--- src/rtl/oven_pkg.sv ---
`default_nettype none
// ============================================================================
//  Module      : oven_pkg
//  Description : Shared types and constants for the oven cook timer and the
//                seven-segment decoder. It holds the cook-timer state encoding,
//                the time-storage width, and the active-low segment patterns.
//                Segment bit order is {g,f,e,d,c,b,a}, and a 0 lights the
//                segment.
//  Revision    : 1.0 - initial release
// ============================================================================
package oven_pkg;

    // Cook time is held as binary seconds. 13 bits covers 99:59 (5999 s).
    localparam int SEC_W = 13;

    typedef enum logic [1:0] {
        ST_IDLE    = 2'd0,
        ST_PREHEAT = 2'd1,
        ST_RUN     = 2'd2,
        ST_DONE    = 2'd3
    } state_t;

    localparam logic [6:0] SEG_0     = 7'b1000000;
    localparam logic [6:0] SEG_1     = 7'b1111001;
    localparam logic [6:0] SEG_2     = 7'b0100100;
    localparam logic [6:0] SEG_3     = 7'b0110000;
    localparam logic [6:0] SEG_4     = 7'b0011001;
    localparam logic [6:0] SEG_5     = 7'b0010010;
    localparam logic [6:0] SEG_6     = 7'b0000010;
    localparam logic [6:0] SEG_7     = 7'b1111000;
    localparam logic [6:0] SEG_8     = 7'b0000000;
    localparam logic [6:0] SEG_9     = 7'b0010000;
    localparam logic [6:0] SEG_BLANK = 7'b1111111;

endpackage : oven_pkg
`default_nettype wire

--- src/rtl/oven_cook_timer_if.sv ---
`default_nettype none
// ============================================================================
//  Module      : oven_cook_timer_if
//  Description : Groups the user controls, the preheat flag and the display
//                and status outputs of the cook timer.
//                  master : drives the controls and observes the outputs
//                           (board glue or testbench)
//                  slave  : the cook timer itself
//                Ports:
//                  button1, button2 : active-low up/down buttons
//                  toggle_oven      : 1 = oven on
//                  toggle_set       : 0 = set mode
//                  temp_reached     : preheat complete
//                  hex3..hex0       : active-low 7-seg digits, mm:ss
//                  running, cook_done, alarm : status outputs
//  Revision    : 1.0 - initial release
// ============================================================================
interface oven_cook_timer_if;
    logic       button1;
    logic       button2;
    logic       toggle_oven;
    logic       toggle_set;
    logic       temp_reached;
    logic [6:0] hex3;
    logic [6:0] hex2;
    logic [6:0] hex1;
    logic [6:0] hex0;
    logic       running;
    logic       cook_done;
    logic       alarm;

    modport master (
        output button1, button2, toggle_oven, toggle_set, temp_reached,
        input  hex3, hex2, hex1, hex0, running, cook_done, alarm
    );

    modport slave (
        input  button1, button2, toggle_oven, toggle_set, temp_reached,
        output hex3, hex2, hex1, hex0, running, cook_done, alarm
    );
endinterface : oven_cook_timer_if
`default_nettype wire

--- src/rtl/seg7_decode.sv ---
`default_nettype none
// ============================================================================
//  Module      : seg7_decode
//  Description : Converts a BCD digit to an active-low seven-segment pattern.
//                Codes above 9 show a blank digit. The temperature controller
//                shares this decoder.
//                Ports:
//                  i_digit [3:0] : BCD digit
//                  o_seg   [6:0] : active-low segments {g,f,e,d,c,b,a}
//  Revision    : 1.0 - initial release
// ============================================================================
module seg7_decode
    import oven_pkg::*;
(
    input  logic [3:0] i_digit,
    output logic [6:0] o_seg
);

    always_comb begin
        o_seg = SEG_BLANK;
        case (i_digit)
            4'd0:    o_seg = SEG_0;
            4'd1:    o_seg = SEG_1;
            4'd2:    o_seg = SEG_2;
            4'd3:    o_seg = SEG_3;
            4'd4:    o_seg = SEG_4;
            4'd5:    o_seg = SEG_5;
            4'd6:    o_seg = SEG_6;
            4'd7:    o_seg = SEG_7;
            4'd8:    o_seg = SEG_8;
            4'd9:    o_seg = SEG_9;
            default: o_seg = SEG_BLANK;
        endcase
    end

endmodule : seg7_decode
`default_nettype wire

--- src/rtl/oven_cook_timer.sv ---
`default_nettype none
// ============================================================================
//  Module      : oven_cook_timer
//  Description : Cook timer stage placed after the oven temperature
//                controller. The user sets a cook time in mm:ss with two
//                active-low buttons. Countdown starts once the oven is on and
//                preheat is complete. When the count reaches zero, a blinking
//                done alarm is raised.
//                Ports:
//                  clk   : system clock
//                  rst_n : asynchronous active-low reset
//                  bus   : controls / display / status (oven_cook_timer_if)
//  Revision    : 1.0 - initial release
// ============================================================================
module oven_cook_timer
    import oven_pkg::*;
#(
    parameter int TICK_DIV    = 50_000_000,
    parameter int REPEAT_DIV  = 10_000_000,
    parameter int STEP_SEC    = 30,
    parameter int DEFAULT_SEC = 600,
    parameter int MAX_SEC     = 5999
) (
    input  logic             clk,
    input  logic             rst_n,
    oven_cook_timer_if.slave bus
);

    localparam int c_TICK_W = (TICK_DIV > 1) ? $clog2(TICK_DIV) : 1;
    localparam int c_RPT_W  = (REPEAT_DIV > 1) ? $clog2(REPEAT_DIV) : 1;

    localparam logic [c_TICK_W-1:0] c_TICK_LAST = c_TICK_W'(TICK_DIV - 1);
    localparam logic [c_RPT_W-1:0]  c_RPT_LAST  = c_RPT_W'(REPEAT_DIV - 1);

    localparam logic [SEC_W-1:0] c_STEP    = SEC_W'(STEP_SEC);
    localparam logic [SEC_W-1:0] c_MAX     = SEC_W'(MAX_SEC);
    localparam logic [SEC_W-1:0] c_INC_LIM = SEC_W'(MAX_SEC - STEP_SEC);
    localparam logic [SEC_W-1:0] c_DEFAULT = SEC_W'(DEFAULT_SEC);

    // Synchroniser bit order: {temp_reached, toggle_set, toggle_oven, button2, button1}.
    // The buttons reset to the released (high) level so that no false
    // press is seen when reset is released.
    localparam logic [4:0] c_SYNC_RST = 5'b00011;

    logic [4:0]         w_sync_in;
    logic [4:0]         r_sync1;
    logic [4:0]         r_sync2;
    logic               w_b1_s;
    logic               w_b2_s;
    logic               w_oven_s;
    logic               w_set_s;
    logic               w_temp_s;

    logic [1:0]         r_btn_prev;
    logic               w_b1_held;
    logic               w_b2_held;
    logic               w_any_held;
    logic               w_btn_fall;
    logic               w_btn_en;
    logic               w_rpt_hit;
    logic               w_step;
    logic [c_RPT_W-1:0] r_rpt_cnt;

    logic [SEC_W-1:0]   r_set_sec;
    logic [SEC_W-1:0]   w_set_nxt;
    logic [SEC_W-1:0]   r_remain_sec;

    logic [c_TICK_W-1:0] r_tick_cnt;
    logic                w_timing;
    logic                w_tick;

    state_t             r_state;
    state_t             w_state_nxt;
    logic               r_alarm;

    logic [SEC_W-1:0]   w_disp_sec;
    logic [6:0]         w_disp_min;
    logic [5:0]         w_disp_s;
    logic [3:0]         w_digit [4];
    logic [6:0]         w_seg   [4];

    // ------------------------------------------------------------------
    // Input synchronisers
    // ------------------------------------------------------------------
    assign w_sync_in = {bus.temp_reached, bus.toggle_set, bus.toggle_oven,
                        bus.button2, bus.button1};

    always_ff @(posedge clk or negedge rst_n) begin
        if (!rst_n) begin
            r_sync1 <= c_SYNC_RST;
            r_sync2 <= c_SYNC_RST;
        end else begin
            r_sync1 <= w_sync_in;
            r_sync2 <= r_sync1;
        end
    end

    assign w_b1_s   = r_sync2[0];
    assign w_b2_s   = r_sync2[1];
    assign w_oven_s = r_sync2[2];
    assign w_set_s  = r_sync2[3];
    assign w_temp_s = r_sync2[4];

    // ------------------------------------------------------------------
    // Button step / auto-repeat
    // ------------------------------------------------------------------
    assign w_b1_held  = ~w_b1_s;
    assign w_b2_held  = ~w_b2_s;
    assign w_any_held = w_b1_held | w_b2_held;
    assign w_btn_fall = (r_btn_prev[0] & w_b1_held) | (r_btn_prev[1] & w_b2_held);
    assign w_btn_en   = (r_state == ST_IDLE) && !w_set_s;
    assign w_rpt_hit  = w_any_held && (r_rpt_cnt == c_RPT_LAST);
    assign w_step     = w_btn_en && (w_btn_fall || w_rpt_hit);

    always_ff @(posedge clk or negedge rst_n) begin
        if (!rst_n) begin
            r_btn_prev <= 2'b11;
            r_rpt_cnt  <= '0;
        end else begin
            r_btn_prev <= {w_b2_s, w_b1_s};
            // Each step restarts the repeat interval. Release or leaving
            // set mode also discards any partial interval.
            if (!w_btn_en || !w_any_held || w_btn_fall || w_rpt_hit)
                r_rpt_cnt <= '0;
            else
                r_rpt_cnt <= r_rpt_cnt + 1'b1;
        end
    end

    // When both buttons are held, button1 sets the direction.
    // Both directions saturate at their limits and do not wrap.
    always_comb begin
        w_set_nxt = r_set_sec;
        if (w_step) begin
            if (w_b1_held)
                w_set_nxt = (r_set_sec >= c_INC_LIM) ? c_MAX : r_set_sec + c_STEP;
            else
                w_set_nxt = (r_set_sec <= c_STEP) ? '0 : r_set_sec - c_STEP;
        end
    end

    always_ff @(posedge clk or negedge rst_n) begin
        if (!rst_n)
            r_set_sec <= c_DEFAULT;
        else
            r_set_sec <= w_set_nxt;
    end

    // ------------------------------------------------------------------
    // Tick prescaler. It is held at zero outside RUN/DONE, so the first
    // decrement comes a full TICK_DIV cycles after RUN is entered.
    // ------------------------------------------------------------------
    assign w_timing = (r_state == ST_RUN) || (r_state == ST_DONE);
    assign w_tick   = w_timing && (r_tick_cnt == c_TICK_LAST);

    always_ff @(posedge clk or negedge rst_n) begin
        if (!rst_n)
            r_tick_cnt <= '0;
        else if (!w_timing || w_tick)
            r_tick_cnt <= '0;
        else
            r_tick_cnt <= r_tick_cnt + 1'b1;
    end

    // ------------------------------------------------------------------
    // Cook FSM
    // ------------------------------------------------------------------
    always_ff @(posedge clk or negedge rst_n) begin
        if (!rst_n)
            r_state <= ST_IDLE;
        else
            r_state <= w_state_nxt;
    end

    // IDLE checks the next set time rather than the current one. This stops
    // a same-cycle decrement to zero from starting a zero-length cook.
    always_comb begin
        w_state_nxt = r_state;
        if (!w_oven_s) begin
            w_state_nxt = ST_IDLE;
        end else begin
            case (r_state)
                ST_IDLE:    if (w_set_nxt != '0) w_state_nxt = ST_PREHEAT;
                ST_PREHEAT: if (w_temp_s) w_state_nxt = ST_RUN;
                ST_RUN:     if (w_tick && (r_remain_sec == SEC_W'(1))) w_state_nxt = ST_DONE;
                ST_DONE:    w_state_nxt = ST_DONE;
                default:    w_state_nxt = ST_IDLE;
            endcase
        end
    end

    // Turning the oven off takes priority over a tick in the same cycle.
    // The remaining time reloads from the set time.
    always_ff @(posedge clk or negedge rst_n) begin
        if (!rst_n) begin
            r_remain_sec <= c_DEFAULT;
            r_alarm      <= 1'b0;
        end else begin
            if ((r_state == ST_IDLE) || !w_oven_s)
                r_remain_sec <= w_set_nxt;
            else if ((r_state == ST_RUN) && w_tick)
                r_remain_sec <= r_remain_sec - 1'b1;

            if (!w_oven_s)
                r_alarm <= 1'b0;
            else if ((r_state == ST_RUN) && (w_state_nxt == ST_DONE))
                r_alarm <= 1'b1;
            else if ((r_state == ST_DONE) && w_tick)
                r_alarm <= ~r_alarm;
            else if (r_state != ST_DONE)
                r_alarm <= 1'b0;
        end
    end

    assign bus.running   = (r_state == ST_RUN);
    assign bus.cook_done = (r_state == ST_DONE);
    assign bus.alarm     = r_alarm;

    // ------------------------------------------------------------------
    // Display: select the source, split it into mm:ss, then decode
    // ------------------------------------------------------------------
    always_comb begin
        w_disp_sec = r_remain_sec;
        if (r_state == ST_IDLE)
            w_disp_sec = r_set_sec;
        else if (r_state == ST_DONE)
            w_disp_sec = '0;
    end

    assign w_disp_min = 7'(w_disp_sec / SEC_W'(60));
    assign w_disp_s   = 6'(w_disp_sec % SEC_W'(60));
    assign w_digit[3] = 4'(w_disp_min / 7'd10);
    assign w_digit[2] = 4'(w_disp_min % 7'd10);
    assign w_digit[1] = 4'(w_disp_s / 6'd10);
    assign w_digit[0] = 4'(w_disp_s % 6'd10);

    generate
        for (genvar gi = 0; gi < 4; gi++) begin : g_digit
            seg7_decode u_dec (
                .i_digit (w_digit[gi]),
                .o_seg   (w_seg[gi])
            );
        end
    endgenerate

    assign bus.hex3 = w_seg[3];
    assign bus.hex2 = w_seg[2];
    assign bus.hex1 = w_seg[1];
    assign bus.hex0 = w_seg[0];

endmodule : oven_cook_timer
`default_nettype wire
--- src/flat_wrapper.sv ---
// flat-port wrapper written by rule: the top's interface ports become plain ports
module oven_cook_timer_flat import oven_pkg::*;
#(
    parameter int TICK_DIV    = 50_000_000,
    parameter int REPEAT_DIV  = 10_000_000,
    parameter int STEP_SEC    = 30,
    parameter int DEFAULT_SEC = 600,
    parameter int MAX_SEC     = 5999
)
  (clk, rst_n, bus_button1, bus_button2, bus_toggle_oven, bus_toggle_set, bus_temp_reached, bus_hex3, bus_hex2, bus_hex1, bus_hex0, bus_running, bus_cook_done, bus_alarm);
  oven_cook_timer_if bus_i ();
  input  logic clk;
  input  logic rst_n;
  input wire logic [$bits(bus_i.button1)-1:0] bus_button1;
  input wire logic [$bits(bus_i.button2)-1:0] bus_button2;
  input wire logic [$bits(bus_i.toggle_oven)-1:0] bus_toggle_oven;
  input wire logic [$bits(bus_i.toggle_set)-1:0] bus_toggle_set;
  input wire logic [$bits(bus_i.temp_reached)-1:0] bus_temp_reached;
  output wire logic [$bits(bus_i.hex3)-1:0] bus_hex3;
  output wire logic [$bits(bus_i.hex2)-1:0] bus_hex2;
  output wire logic [$bits(bus_i.hex1)-1:0] bus_hex1;
  output wire logic [$bits(bus_i.hex0)-1:0] bus_hex0;
  output wire logic [$bits(bus_i.running)-1:0] bus_running;
  output wire logic [$bits(bus_i.cook_done)-1:0] bus_cook_done;
  output wire logic [$bits(bus_i.alarm)-1:0] bus_alarm;
  assign bus_i.button1 = bus_button1;
  assign bus_i.button2 = bus_button2;
  assign bus_i.toggle_oven = bus_toggle_oven;
  assign bus_i.toggle_set = bus_toggle_set;
  assign bus_i.temp_reached = bus_temp_reached;
  assign bus_hex3 = bus_i.hex3;
  assign bus_hex2 = bus_i.hex2;
  assign bus_hex1 = bus_i.hex1;
  assign bus_hex0 = bus_i.hex0;
  assign bus_running = bus_i.running;
  assign bus_cook_done = bus_i.cook_done;
  assign bus_alarm = bus_i.alarm;
  oven_cook_timer #(.TICK_DIV(TICK_DIV), .REPEAT_DIV(REPEAT_DIV), .STEP_SEC(STEP_SEC), .DEFAULT_SEC(DEFAULT_SEC), .MAX_SEC(MAX_SEC)) u_core (.clk(clk), .rst_n(rst_n), .bus(bus_i));
endmodule
--- config.mk ---
export PLATFORM = asap7
export DESIGN_NAME = oven_cook_timer_flat
export DESIGN_NICKNAME = d
export VERILOG_FILES = /design/src/rtl/oven_pkg.sv /design/src/rtl/oven_cook_timer_if.sv /design/src/rtl/seg7_decode.sv /design/src/rtl/oven_cook_timer.sv /design/src/flat_wrapper.sv
export SDC_FILE = /design/constraint.sdc
export NUM_CORES = 1
export LEC_CHECK = 0
export ABC_AREA = 1
export BUFFER_PORTS_ARGS = -buffer_cell BUFx2_ASAP7_75t_R
export CAP_MARGIN = 15
export CORE_AREA = 2.5 2.5 23.8 19.8
export CORNER = WC
export CTS_BUF_LIST = BUFx4_ASAP7_75t_R BUFx8_ASAP7_75t_R
export DETAILED_ROUTE_END_ITERATION = 8
export DIE_AREA = 0 0 26.3 22.3
export GPL_TIMING_DRIVEN = 0
export HOLD_SLACK_MARGIN = 3.0
export SETUP_SLACK_MARGIN = 40.0
export SLEW_MARGIN = 20
export SYNTH_ARGS = -nofsm -noshare
export SYNTH_HDL_FRONTEND = slang
export SYNTH_SLANG_ARGS = --single-unit
--- constraint.sdc ---
# times in ps, capacitances in fF
create_clock -name clk -period 4800 [get_ports clk]
set_input_delay 1200 -clock clk [delete_from_list [all_inputs] [get_ports clk]]
set_output_delay 1200 -clock clk [all_outputs]
set_load 3 [all_outputs]
; ---- Word level (Yosys, flattened, before mapping)
; Memories as Yosys holds them, arrays and structs flattened.
; Cells that the tools add are included.
[classes]
addsub = 5
n_div = 6
order_cmp = 2
eq_ne = 9
muxes = 19
n_bitwise = 7
reduce_logical = 23
[ops]
columns = op, count
row1 = 13-bit 2-to-1 mux, 8
row2 = 26-bit by 1-bit adder with 26-bit output (second input constant), 1
row3 = 26-bit equality test (second input constant), 1
row4 = 26-bit 2-to-1 mux, 1
row5 = 24-bit by 1-bit adder with 24-bit output (second input constant), 1
row6 = 24-bit equality test (second input constant), 1
row7 = 24-bit 2-to-1 mux, 1
row8 = 13-bit by 5-bit adder with 13-bit output (second input constant), 1
row9 = 13-bit by 6-bit divider with 13-bit output (second input constant), 1
row10 = 13-bit by 1-bit equality test with 1-bit output (second input constant), 1
row11 = 13-bit >= comparator (second input constant), 1
row12 = 13-bit by 5-bit <= comparator with 1-bit output (second input constant), 1
row13 = 13-bit by 6-bit remainder unit with 13-bit output (second input constant), 1
row14 = 13-bit nonzero test, 1
row15 = 13-bit by 1-bit subtractor with 13-bit output (second input constant), 1
row16 = 13-bit by 5-bit subtractor with 13-bit output (second input constant), 1
row17 = 1-bit logical AND, 8
row18 = 2-bit 2-to-1 mux, 4
row19 = 2-bit one-hot mux with 4 select lines, 1
row20 = 7-bit by 4-bit divider with 7-bit output (second input constant), 1
row21 = 1-bit logical OR, 7
row22 = 7-bit by 4-bit remainder unit with 7-bit output (second input constant), 1
row23 = 6-bit by 4-bit divider with 6-bit output (second input constant), 1
row24 = 2-bit equality test (second input constant), 3
row25 = 11 further kinds, 22
[word_totals]
reg_bits = 91
romBits = 448
mem_count = 4
[memory_table]
columns = memory, words, width, read_ports, rd_ports_with_merged_regs, wr, line_no
row1 = (no name shown), 16, 7, 1, 0, 0, seg7_decode.sv:21  ; case (i_digit)
row2 = (no name shown), 16, 7, 1, 0, 0, seg7_decode.sv:21
row3 = (no name shown), 16, 7, 1, 0, 0, seg7_decode.sv:21
row4 = (no name shown), 16, 7, 1, 0, 0, seg7_decode.sv:21

; ---- Logic depth before layout (Yosys ltp)
[depth]
ltp_word = 14
depth_mapped = 43

; ---- Hierarchy
; From an unflattened synthesis, not the netlist that was laid out.
[unflattened]
cells_unflattened = 1002
hier_area_um2 = 118.783
[by_module_without_submodules]
columns = mod, instances, cells_per_inst, area_per_inst_um2
row1 = oven_cook_timer, 1, 902, 108.796
row2 = seg7_decode (u_core.g_digit[0].u_dec ...), 2, 25, 2.610
row3 = seg7_decode (u_core.g_digit[1].u_dec), 1, 26, 2.552
row4 = seg7_decode (u_core.g_digit[2].u_dec), 1, 24, 2.216

; ---- Worst setup path before layout
; Ideal clock, no wire load.
[synth_timing]
path_type = register -> output
startpoint = reg u_core.r_state[0]
endpoint = out bus_hex0[3]
t_arrival_ps = 1465.7
slack_ps = 2134.3
path_stages_with_launch = 41
cell_sequence = DFFASRHQNx1 > BUFx12f > NAND2x2 > INVx3 > BUFx6f > OAI21x1 > NAND2x1 > NOR2x1 > INVx1 > OAI21x1 > NOR2x1 > NAND3x2 > OAI21x1 > NOR2x1 > OAI21x1 > OAI21x1 > NAND2x2 > AOI21x1 > (+5 left out) > NAND2x1 > OAI21x1 > OAI21x1 > NAND2x1 > AOI21x1 > OAI21x1 > XOR2x2 > OAI21x1 > NOR2x1 > AND2x2 > AOI21x1 > INVx2 > AOI21x1 > NAND2x1 > NAND2x1 > NAND2x1 > AOI21x1 > NOR2x2
[synth_between]
elab_chain_len = 6
word_cells_on_any_way = 7
cone_classes = 2 x div / 1 x eq/ne / 2 x mux / 1 x reduce/logical / 1 x memory
[synth_rtl]
columns = item, line_no
row1 = start: declaration, oven_cook_timer.sv:72  ; state_t r_state;
row2 = start signal: assignment, oven_cook_timer.sv:172  ; r_state <= w_state_nxt;
row3 = 2-bit equality test, oven_cook_timer.sv:226  ; else if (r_state == ST_DONE)
row4 = 13-bit 2-to-1 mux, oven_cook_timer.sv:226
row5 = 13-bit 2-to-1 mux (*), oven_cook_timer.sv:224  ; if (r_state == ST_IDLE)
row6 = 13-bit by 6-bit remainder unit with 13-bit output (*), oven_cook_timer.sv:231  ; assign w_disp_s = 6'(w_disp_sec % SEC_W'(60));
row7 = 6-bit by 4-bit remainder unit with 6-bit output (*), oven_cook_timer.sv:235  ; assign w_digit[0] = 4'(w_disp_s % 6'd10);
row8 = memory read 16 x 7 bit (*), --
row9 = end: declaration, flat_wrapper.sv:22  ; output wire logic [$bits(bus_i.hex0)-1:0] bus_hex0;
; Mark *: on every way between the ends. The rest lies on a longest branch, timed or not.

; ---- Final worst setup path
[layout_timing]
startpoint = reg u_core.r_state[0]
endpoint = out bus_hex0[0]
; The elaborated chain is that of the path after synthesis.

==> metrics <==
unrepaired setup endpoints after global routing=false; die area=between 500 and 600 um^2; clock latency at the later pin of the worst-skew pair=98 ps; Syn. warnings=1; H-tree Lvls=3; I/O Buffers=37; slowest CP cell=DFFASRHQNx1; Post-Synthesis Cells=904; Vias=7707; clock buffer depth=2; Syn-to-layout area delta=12.19%; post-route minimum period=between 2000 and 3000 ps; WP data arrival=1731 ps; multi-input logic area=62.94 um^2; total CTS buffers=9; max-slew violations=0; vias in the first global route=6921; status=complete, no violations; max cap viols=0; Final Cycle Share=0.6105; vias per cell=around 6.6; DRC violations left=0; Startpoint Class=register; Max Clk Rate=between 300 and 400 MHz; WS Path Type=reg -> out; hold_buf cts=0; All-Layer GR Usage=0.04133; Final TNS setup=0 ps; largest net degree at the start of global routing=33; Rows=63; Filler cells=1700; I/O pin count=38; TritonRoute pass-1 iters=4; fraction of layout cells with a size suffix above 1=0.2086; critical path peak fanout=10; Seq/Total Area, Yosys=0.3200; GRT Residual Overflow=0; Nets=approximately 1100; die width=~26 um; Initial Utilization=0.2986; Cell variety after synth=40; synthesized area per cell=0.1192 um^2; Cell Area, Synth=107.8 um^2; initial DRC count=189; Final Skew=7.204 ps; clk root buf=BUFx4; Worst EP required=around 3600 ps; Clock Sinks=91; FF/Latch Area=34.50 um^2; Routed WL=~2 mm; post_cts resized=0; Fin. Hold Viols=0; Util after Layout=0.3350; Die Y=~22 um; core region area=361.0 um^2; Top cell by count, worst path=OAI21x1; CTS tree=done; Tightest Pin Transition=roughly 150 ps; Antenna Violating Nets Remaining=0; Yosys reg bits=91; CP endpoint kind=primary output; Post-CTS Setup Bufs=0; headroom to the max-slew limit=0.5191; final hold slack=67.49 ps; Ant. Diodes=0; hpwl dp=1.619 mm; Final setup viols=0; global placer's final weighted congestion=0.5532; first-pass GRT wire length=3.334 mm; Hold Path Class=reg -> reg; clk slew on worst S/H paths=42 ps; CP peak stage delay=between 100 and 150 ps; mean routed wirelength per cell=1.710 um
[placed cells by master (no fill, tap or decap), drive strengths merged, types with 6 or more instances in the layout]
| cell | Yosys | final |
|---|---|---|
| OAI21 | 51 | 51 |
| OA21 | 36 | 36 |
| BUF | 28 | 78 |
| NOR2 | 89 | 89 |
| INV | 175 | 180 |
| DFFASRHQN | 91 | 91 |
| OR3 | 10 | 10 |
| AND4 | 7 | 7 |
| XOR2 | 38 | 38 |
| NAND2 | 101 | 101 |
| AO22 | 13 | 13 |
| AND3 | 70 | 70 |
| AO21 | 68 | 68 |
| AOI21 | 39 | 39 |
| TIEHI | 1 | 91 |
| OA211 | 6 | 6 |
| NAND3 | 10 | 10 |
| AND5 | 7 | 7 |
| AND2 | 38 | 38 |
[critical path: cells and delay by family (launching register included)]
kind | cells | cell delay [ps]
xor gates and xnor gates | 1 | 62
DFF | 1 | 110
AOI/OAI and AO/OA | 16 | 667
buffers and inverters | 7 | 217
and+or+nand+nor | 17 | 564
[final timing paths]
path	endpoint	slack (ps)	from	cells after the start
max in group asynchronous	u_core.r_set_sec[6]	3531	rst_n	4
min in group asynchronous	u_core.r_tick_cnt[13]	1089	rst_n	1
setup reg to reg	u_core.bus.alarm	3826	u_core.r_rpt_cnt[0]	18
setup / recovery	bus_hex0[0]	1869	u_core.r_state[0]	41
hold reg to reg	u_core.r_sync2[2]	67	u_core.r_sync1[2]	1
hold / removal	u_core.r_sync2[2]	67	u_core.r_sync1[2]	1
[synth_stat cells, drive strengths merged]
master,count,area [um^2]
INV,175,7.742
NAND2,101,9.127
DFFASRHQN,91,34.50
NOR2,89,7.902
AND3,70,6.124
AO21,68,5.963
OAI21,51,5.949
AOI21,39,4.549
AND2,38,3.383
XOR2,38,6.094
OA21,36,3.674
BUF,28,2.566
AO22,13,1.706
NAND3,10,1.735
OR3,10,0.8748
AND4,7,0.7144
AND5,7,0.8165
OA211,6,0.6998
AO221,4,0.5832
AO32,3,0.3499
AOI211,3,0.5249
OAI22,3,0.4374
OR4,3,0.3062
AOI22,2,0.2916
NOR3,2,0.3208
OA22,2,0.2916
OR5,2,0.2333
AOI221,1,0.2041
OR2,1,0.08748
TIEHI,1,0.04374
[flip-flops by register name (all words and copies together) (netlist names)]
| name | cells |
|---|---|
| u_core.r_tick_cnt | 26 |
| u_core.r_rpt_cnt | 24 |
| u_core.r_remain_sec | 13 |
| u_core.r_set_sec | 13 |
| u_core.r_sync1 | 5 |
| u_core.r_sync2 | 5 |
| u_core.r_btn_prev | 2 |
| u_core.r_state | 2 |
| u_core.bus.alarm | 1 |
[cells by family after synthesis]
family | share of synthesized area
and+or+nand+nor | 0.2934
DFF | 0.3200
other | 0.0004058
AOI/OAI and AO/OA | 0.2340
buffers and inverters | 0.09563
xor gates and xnor gates | 0.05654
[through the flow]
stage	worst slack, ps	area (um^2)	cells
5_1_grt	1773	120.9	1176
3_3_place_gp	1998	118.1	1157
6_report	1869	120.9	1176
2_1_floorplan	2134	111.7	994
3_5_place_dp	1984	119.1	1160
4_1_cts	1866	120.9	1176
[final cells by class]
cell class	count	area share
Multi-Input combinational cell	609	0.5205
Buffer	28	0.02122
Tie cell	91	0.03292
Clock buffer	10	0.008440
Sequential cell	91	0.2853
Timing Repair Buffer	40	0.03062
Clock inverter	6	0.006631
Inverter	175	0.06402
Tap cell	126	0.03038
[layer usage]
metal / vias up / global-route usage / wire length (um)
M7: - / 0 / 0
M6: 0 / 0 / 0
M5: 0 / 0.007220 / 23
M4: 31 / 0.009534 / 149
M3: 286 / 0.07637 / 932
M2: 4274 / 0.1075 / 906
M1: 3116 / - / -
Power is not shown: default switching activity piles up to over one toggle a cycle in this logic, so the estimate is an artifact.
